`src/rtl/vec_ctrl_pkg.sv`:
```
// Shared types for the vector datapath sequencer: phase encoding, phase order
// and the default pass-counter width.
package vec_ctrl_pkg;

    localparam int CNTW_DEFAULT = 16;

    typedef enum logic [2:0] {
        IDLE   = 3'd0,
        LOAD_A = 3'd1,
        LOAD_B = 3'd2,
        MUL    = 3'd3,
        ADD1   = 3'd4,
        ADD2   = 3'd5,
        FIN    = 3'd6
    } vec_phase_t;

    // FIN maps to IDLE here; the restart-or-stop choice after FIN is made by the caller.
    function automatic vec_phase_t phase_next(input vec_phase_t ph);
        case (ph)
            IDLE:    phase_next = LOAD_A;
            LOAD_A:  phase_next = LOAD_B;
            LOAD_B:  phase_next = MUL;
            MUL:     phase_next = ADD1;
            ADD1:    phase_next = ADD2;
            ADD2:    phase_next = FIN;
            default: phase_next = IDLE;
        endcase
    endfunction

endpackage

```
`src/rtl/lane_onehot_dec.sv`:
```
// Lane index to one-hot decoder; all-zero output when valid is low.
module lane_onehot_dec #(
    parameter  int LANES = 4,
    localparam int IDXW  = $clog2(LANES)
) (
    input  logic [IDXW-1:0]  idx,
    input  logic             valid,
    output logic [LANES-1:0] onehot
);

    generate
        for (genvar gi = 0; gi < LANES; gi++) begin : g_lane
            assign onehot[gi] = valid && (idx == IDXW'(gi));
        end
    endgenerate

endmodule

```
`src/rtl/vec_seq_ctrl.sv`:
```
// On-request sequencer for the vector datapath: walks LOAD_A..FIN one lane per
// cycle, with stall, abort, continuous mode, done pulse and a pass counter.
module vec_seq_ctrl
    import vec_ctrl_pkg::*;
#(
    parameter  int LANES = 4,
    parameter  int CNTW  = CNTW_DEFAULT,
    localparam int IDXW  = $clog2(LANES)
) (
    input  logic             clk,
    input  logic             rst_n,
    input  logic             start,
    input  logic             mode_cont,
    input  logic             stall,
    input  logic             abort,
    output logic             busy,
    output logic             done,
    output logic [IDXW-1:0]  lane_idx,
    output logic [LANES-1:0] en_a,
    output logic [LANES-1:0] en_b,
    output logic [LANES-1:0] en_add1,
    output logic [LANES-1:0] en_add2,
    output logic [LANES-1:0] en_f,
    output logic             save_c,
    output logic [CNTW-1:0]  pass_cnt
);

    vec_phase_t      ph_reg, ph_next;
    logic [IDXW-1:0] idx_reg, idx_next;
    logic [CNTW-1:0] cnt_reg, cnt_next;

    logic             active;
    logic             last_lane;
    logic             go;
    logic             dec_valid;
    logic [LANES-1:0] dec_onehot;

    always_ff @(posedge clk or negedge rst_n) begin
        if (!rst_n) begin
            ph_reg  <= IDLE;
            idx_reg <= '0;
            cnt_reg <= '0;
        end else begin
            ph_reg  <= ph_next;
            idx_reg <= idx_next;
            cnt_reg <= cnt_next;
        end
    end

    assign busy      = (ph_reg != IDLE);
    assign active    = busy && !stall;
    assign last_lane = (idx_reg == IDXW'(LANES - 1));
    assign go        = start || mode_cont;
    assign done      = active && !abort && (ph_reg == FIN) && last_lane;

    always_comb begin
        ph_next  = ph_reg;
        idx_next = idx_reg;
        cnt_next = cnt_reg;
        if (abort) begin
            ph_next  = IDLE;
            idx_next = '0;
        end else if (ph_reg == IDLE) begin
            if (go) begin
                ph_next  = LOAD_A;
                idx_next = '0;
            end
        end else if (active) begin
            if (last_lane) begin
                idx_next = '0;
                if (ph_reg == FIN) begin
                    cnt_next = cnt_reg + CNTW'(1);
                    ph_next  = go ? LOAD_A : IDLE;
                end else begin
                    ph_next = phase_next(ph_reg);
                end
            end else begin
                idx_next = idx_reg + IDXW'(1);
            end
        end
    end

    // One shared decoder; its output is steered to whichever phase is active.
    assign dec_valid = active && (ph_reg != MUL);

    lane_onehot_dec #(.LANES(LANES)) u_dec (
        .idx    (idx_reg),
        .valid  (dec_valid),
        .onehot (dec_onehot)
    );

    assign en_a    = (ph_reg == LOAD_A) ? dec_onehot : '0;
    assign en_b    = (ph_reg == LOAD_B) ? dec_onehot : '0;
    assign en_add1 = (ph_reg == ADD1)   ? dec_onehot : '0;
    assign en_add2 = (ph_reg == ADD2)   ? dec_onehot : '0;
    assign en_f    = (ph_reg == FIN)    ? dec_onehot : '0;
    assign save_c  = active && (ph_reg == MUL);

    assign lane_idx = idx_reg;
    assign pass_cnt = cnt_reg;

endmodule

```
`config.mk`:
```
export PLATFORM = ihp-sg13g2
export DESIGN_NAME = vec_seq_ctrl
export DESIGN_NICKNAME = d
export VERILOG_FILES = /design/src/rtl/vec_ctrl_pkg.sv /design/src/rtl/lane_onehot_dec.sv /design/src/rtl/vec_seq_ctrl.sv
export SDC_FILE = /design/constraint.sdc
export NUM_CORES = 1
export LEC_CHECK = 0
export ABC_AREA = 0
export BUFFER_PORTS_ARGS = -buffer_cell sg13g2_buf_2
export CORE_MARGIN = 25
export CORE_UTILIZATION = 46
export DETAILED_ROUTE_END_ITERATION = 8
export GPL_ROUTABILITY_DRIVEN = 1
export PLACE_DENSITY = 0.81
export SYNTH_ARGS = -nofsm -noshare
export SYNTH_HDL_FRONTEND = slang
export SYNTH_HIERARCHICAL = 1
export SYNTH_SLANG_ARGS = --single-unit
```
`constraint.sdc`:
```
create_clock -name clk -period 1.01 [get_ports clk]
set_input_delay 0.0505 -clock clk [delete_from_list [all_inputs] [get_ports clk]]
set_output_delay 0.0505 -clock clk [all_outputs]
set_load 0.03 [all_outputs]
```
==> flow_summary.toml, run 1 <==
[status]
status = "finished, violations left"
violations = "setup timing"

[clocking]
htreeDepth = 2
clk_path_buf_depth = 2
numCtsBuffers = 5
clk_latency_ns = 0.22
tritoncts = "done"
clkSlewWorstSetupHoldPaths_ns = 0.09
cts.sinks = 21
cts_root_buf = "buf_2"

[finish]
mostFrequentLayoutCell = "buf_2"
layout.nets = 234
area_delta_synth_final_pct = 55.6
num-fill-cells = 167
diodes = 0
layout_common_cells = "buf_2 (43), buf_1 (32), buf_8 (18), xnor2_1 (17), dfrbpq_1 (14)"
fin_util_pct = 77.1
largest_register_ffs = 16
drive_gt1_share_pct = 43.7
ff_latch_area_mm2 = 0.00104
multi_input_area_mm2 = 0.00115

[place]
gp_congestion = 0.525
numPortBuffers = 46
detailed_place_hpwl_um = 4340
dp_slack_ns = -0.0502

[drt]
via_per_inst = 6.32
ant_nets = 0
drt-total-wl_um = 7170
route.detailed.drc = 0
vias = 1448
first_pass_iters = 4
drtIter0Drc = 135
wl_per_cell_um = 31.3

[logic_synthesis]
synth_area_mm2 = 0.00216
synth_nets = 139
ys_warn_count = 4
synthCells = 133
yosysUniqueCellTypes = 25
postSynthAreaPerCell_um2 = 16.2
seq_area_frac_synth_pct = 47.7
synth_seq_cells = 21

[sta]
fin_hold_ws_ns = 0.0603
hold_viol = 0
drv_slew = 0
max_slew.worst_pin.slew_ns = 0.248
relSlewSlack_pct = 90.1
period_needed_ns = 1.29
rsz0062_at_grt = "true"
fin_ws_ns = -0.284
setup_viol = 40
fin_tns_setup_ns = -7.23
period_share_pct = 128
drv_fanout = 0
max_freq_mhz = 773
finalClockSkew_ns = 0.0232

[worst_setup_path]
crit_required_ns = 0.96
crit_path_start = "ph_reg[0]"
critical_path_peak_fanout = 5
cp-end-kind = "output pin"
worst_setup_path_start_kind = "flop"
r2r-start = "ph_reg[0]"
worstPathArrival_ns = 1.24
critPathKind = "reg2out"

[floorplan]
die-area_mm2 = 0.0140
die-height_um = 118
coreArea_mm2 = 0.00435
num_io_pins = 47
placementRows = 17
initial_core_util_pct = 49.6
tap_cells = 0
die_w_um = 118

[power]
irDropWorstVdd_uv = 3440
seqPwrFrac_pct = 72.3
p_leak_nw = 96.7
powerDensity_mw_per_mm2 = 463
p_int_mw = 1.29
pwr-share-clk_pct = 19.8
swShare_pct = 17.3
pwr-share-comb_pct = 7.9
p_sw_mw = 0.269

[worst_hold_path]
hold_path.class = "in2async"

[run]
max_cap_viol_count = 0

[global_routing]
grt_pass1_wl_um = 9320
grt_pass1_vias = 1272
gr-total-overflow = 0
antenna_found_initial = 0
grt_usage_pct = 6.24
grt_max_degree = 9
[synth_stat cells, drive strengths merged]
cell | count | area [um^2]
o21ai | 4 | 36.3
nand3 | 8 | 72.6
nor2 | 21 | 152
nand2 | 13 | 94.3
xor2 | 2 | 29.0
a22oi | 2 | 21.7
a21oi | 4 | 36.3
nor2b | 4 | 43.5
nand3b | 1 | 12.7
buf | 5 | 61.7
or3 | 1 | 12.7
nor4 | 2 | 32.7
xnor2 | 17 | 247
nand4 | 6 | 65.3
mux2 | 1 | 18.1
nor3 | 4 | 43.5
dfrbpq | 21 | 1030
and2 | 11 | 99.8
and3 | 1 | 12.7
nand2b | 2 | 18.1
inv | 3 | 16.3
[logic make-up (layout without fill, tap and decap cells)]
kind of cell | after synthesis | after routing | share of synthesized area [%]
flip-flops | 21 | 21 | 47.7
buffers and inverters | 8 | 104 | 3.62
AND/OR/NAND/NOR | 74 | 74 | 30.6
AO/OA/AOI/OAI | 10 | 10 | 4.37
multiplexers | 1 | 1 | 0.842
XOR/XNOR | 19 | 19 | 12.8
[stage by stage]
step	instances	instance area (um^2)	total power [mW]
detailed placement	204	2770	1.24
finish	229	3350	1.55
CTS	221	3170	1.52
global route	229	3350	1.61
floorplan	133	2190	1.19
global placement	204	2770	1.23
[repair_timing]
| action | 4_1_cts | 5_1_grt |
|---|---|---|
| pin swaps | 13 | 17 |
| hold endpoints to repair | 4 | 0 |
| setup buffers | 7 | 10 |
| resized for setup | 41 | 27 |
| hold buffers | 2 | 0 |
| setup endpoints to repair | 37 | 40 |
[worst max-delay path: stages, from the launching register on]
cell	delay, ns
dfrbpq_2	0.22
buf_1	0.09
buf_8	0.08
nand2b_2	0.13
buf_2	0.14
nor2_2	0.10
and2_1	0.15
buf_8	0.11
[routing by layer]
layer	GRT usage (%)	wire, um	up-vias	part of all wire, %
Metal1	-	-	652	-
Metal3	7.76	2370	112	33
Metal2	17.9	4000	682	56
Metal4	0.668	776	2	11
Metal5	0	20	-	0.28
[path summary, 6_finish.rpt]
path	end	slack, ns	cells past startpoint
hold / removal	lane_idx[1]	0.06	1
hold reg to reg	pass_cnt[15]	0.29	1
setup reg to reg	pass_cnt[3]	-0.22	7
min in group clk	lane_idx[1]	0.17	5
max in group asynchronous	pass_cnt[10]	0.63	2
setup / recovery	en_f[3]	-0.28	7
[layout make-up]
| type | count | share of cell area [%] |
|---|---|---|
| flip-flops and latches | 21 | 31.0 |
| multi-input cells | 104 | 34.3 |
| clock buffers | 5 | 1.35 |
| inverters | 3 | 0.649 |
| repair buffers | 93 | 32.1 |
| clock inverters | 3 | 0.487 |
[power by group through the flow]
| stage | Sequential (mW) | Clock [mW] | Combinational [mW] |
|---|---|---|---|
| finish | 1.12 | 0.308 | 0.123 |
| global route | 1.12 | 0.355 | 0.130 |
| detailed placement | 1.15 | 0 | 0.0908 |
| floorplan | 1.15 | 0 | 0.0447 |
| CTS | 1.12 | 0.299 | 0.0996 |
| global placement | 1.15 | 0 | 0.0865 |
(Power assumes the default switching activity.)
==> run 2: changes to the inputs <==
CORE_ASPECT_RATIO = 1.2   (was default)
SETUP_SLACK_MARGIN = 0.05   (was default)
==> run 2 against run 1 <==
  * The flow still finishes with violations (setup timing)
  * Maximum frequency rose by 5.8%
  * Via count down 7.5%
  * Power grew 5.5%
  * Register-to-register slack improved by 0.13 ns
  * Clock skew fell by 0.019 ns
  * Count of clock-buffer cells in the layout is the same
  * Final cell count grew 3.5%
  * Wire length down 6.2%
  * Design area grew 10%
  * Critical path depth did not move
  * Sequential share of layout area is 2.8 points lower
  * Clock power up 24%
  * Largest cell class is now buffers
  * Highest routed layer is now Metal4
==> flow_summary.toml, run 2 (synthesis results as in run 1) <==
[global_routing]
antenna_found_initial = 0
grt_usage_pct = 6.17
grt_max_degree = 9
grtUsagemetal2_pct = 16.3
grt_pass1_wl_um = 9410
use_metal3_pct = 9.10
grtUsagemetal4_pct = 0.0334
gr-total-overflow = 0
grt_pass1_vias = 1342
grt_busiest_layer = "Metal2"

[finish]
layout_common_cells = "buf_2 (36), buf_1 (31), buf_8 (30), xnor2_1 (17)"
largest_register_ffs = 16
drive_gt1_share_pct = 51.5
diodes = 0
area_delta_synth_final_pct = 71.2
fin_cells = 237
mostFrequentLayoutCell = "buf_2"
layout.nets = 242

[worst_setup_path]
critical_path_peak_fanout = 5
worst_setup_path_start_kind = "flop"
critPathKind = "reg2out"
r2r-start = "ph_reg[1]"
crit_path_start = "ph_reg[2]"
worstPathArrival_ns = 1.17
crit_required_ns = 0.96
cp-end-kind = "output pin"

[floorplan]
die-area_mm2 = 0.0141
die_w_um = 112
tap_cells = 0
die-height_um = 125
initial_core_util_pct = 48.5
num_io_pins = 47
coreArea_mm2 = 0.00445
placementRows = 19

[clocking]
clk_path_buf_depth = 2
clk_latency_ns = 0.19
clkSlewWorstSetupHoldPaths_ns = 0.04
htreeDepth = 2
tritoncts = "done"
hold_buffers = 0
cts.sinks = 21
numCtsBuffers = 5
cts_root_buf = "buf_4"

[sta]
drv_fanout = 0
max_freq_mhz = 817
period_share_pct = 121
drv_slew = 0
rsz0062_at_grt = "true"
hold_viol = 0
relSlewSlack_pct = 90.5
period_needed_ns = 1.22
fin_ws_ns = -0.213
fin_tns_setup_ns = -4.07
finalClockSkew_ns = 0.00378
max_slew.worst_pin.slew_ns = 0.237
setup_viol = 35
fin_hold_ws_ns = 0.0262

[place]
gp_congestion = 0.548
dp.cells = 207
numPortBuffers = 46
detailed_place_hpwl_um = 4300
dp_slack_ns = -0.0822

[drt]
drt-total-wl_um = 6730
ant_nets = 0
route.detailed.drc = 0
vias = 1340
first_pass_iters = 4
via_per_inst = 5.65
drtIter0Drc = 110
wl_per_cell_um = 28.4

[status]
violations = "setup timing"
status = "finished, violations left"

[power]
irDropWorstVdd_uv = 11400
totalPowerFinal_mw = 1.64
p_leak_nw = 91.6
powerDensity_mw_per_mm2 = 444

[worst_hold_path]
hp-start = "abort"
hold_path.class = "in2reg"

[run]
max_cap_viol_count = 0
[run 2: cell count changes in the layout (fill, tap and decap cells not counted), moves of 2 or more]
cell	change
nand2_1	-3
buf_2	-7
and2_2	+3
nand2_2	+3
nor2_1	-3
and2_1	-3
buf_8	+12
buf_4	+5
dlygate4sd3_1	-2
nor2_2	+3
[run 2: metrics by stage]
step | util, % | cell area, um^2
after floorplan | - | 2210
after global placement | 62.9 | 2800
after detailed placement | 62.9 | 2800
after CTS | 76.1 | 3380
after global routing | 83.0 | 3690
final | 83.0 | 3690
[run 2: metal layers]
layer   up-vias  share of wire (%)  wire, um
Metal5        -                  0         0
Metal4        0                4.7       315
Metal3       42                 39      2610
Metal2      634                 56      3800
Metal1      664                  -         -
[run 2: power breakdown]
group	internal [mW]	switching, mW
clock	0.191	0.191
sequential	1.13	0.00278
combinational	0.0549	0.0691
total	1.38	0.263
[run 2: final timing paths]
check,endpoint,slack [ns],cells past startpoint
setup / recovery,en_add2[1],-0.21,7
hold / removal,lane_idx[1],0.03,2
setup reg to reg,pass_cnt[2],-0.09,8
hold reg to reg,pass_cnt[15],0.30,1
max in group asynchronous,ph_reg[0],0.61,2
min in group asynchronous,pass_cnt[15],0.09,1
[run 2: critical path: stages, from the launching register on]
cell,delay [ns]
dfrbpq_2,0.22
inv_1,0.08
a21oi_2,0.10
nor2b_2,0.13
and2_1,0.13
nand2_2,0.11
nor2_2,0.11
buf_8,0.11
[run 2: layout make-up]
type,count,area (um^2)
repair buffers,101,1350
multi-input cells,104,1180
flip-flops and latches,21,1040
fillers,150,757
clock buffers,5,72.6
inverters,3,27.2
clock inverters,3,16.3
[run 2: repair_timing]
action / in CTS / in global routing
pin swaps: 15 / 13
endpoints found under the setup margin: 37 / 42
setup buffers: 16 / 7
gates resized for setup: 62 / 42
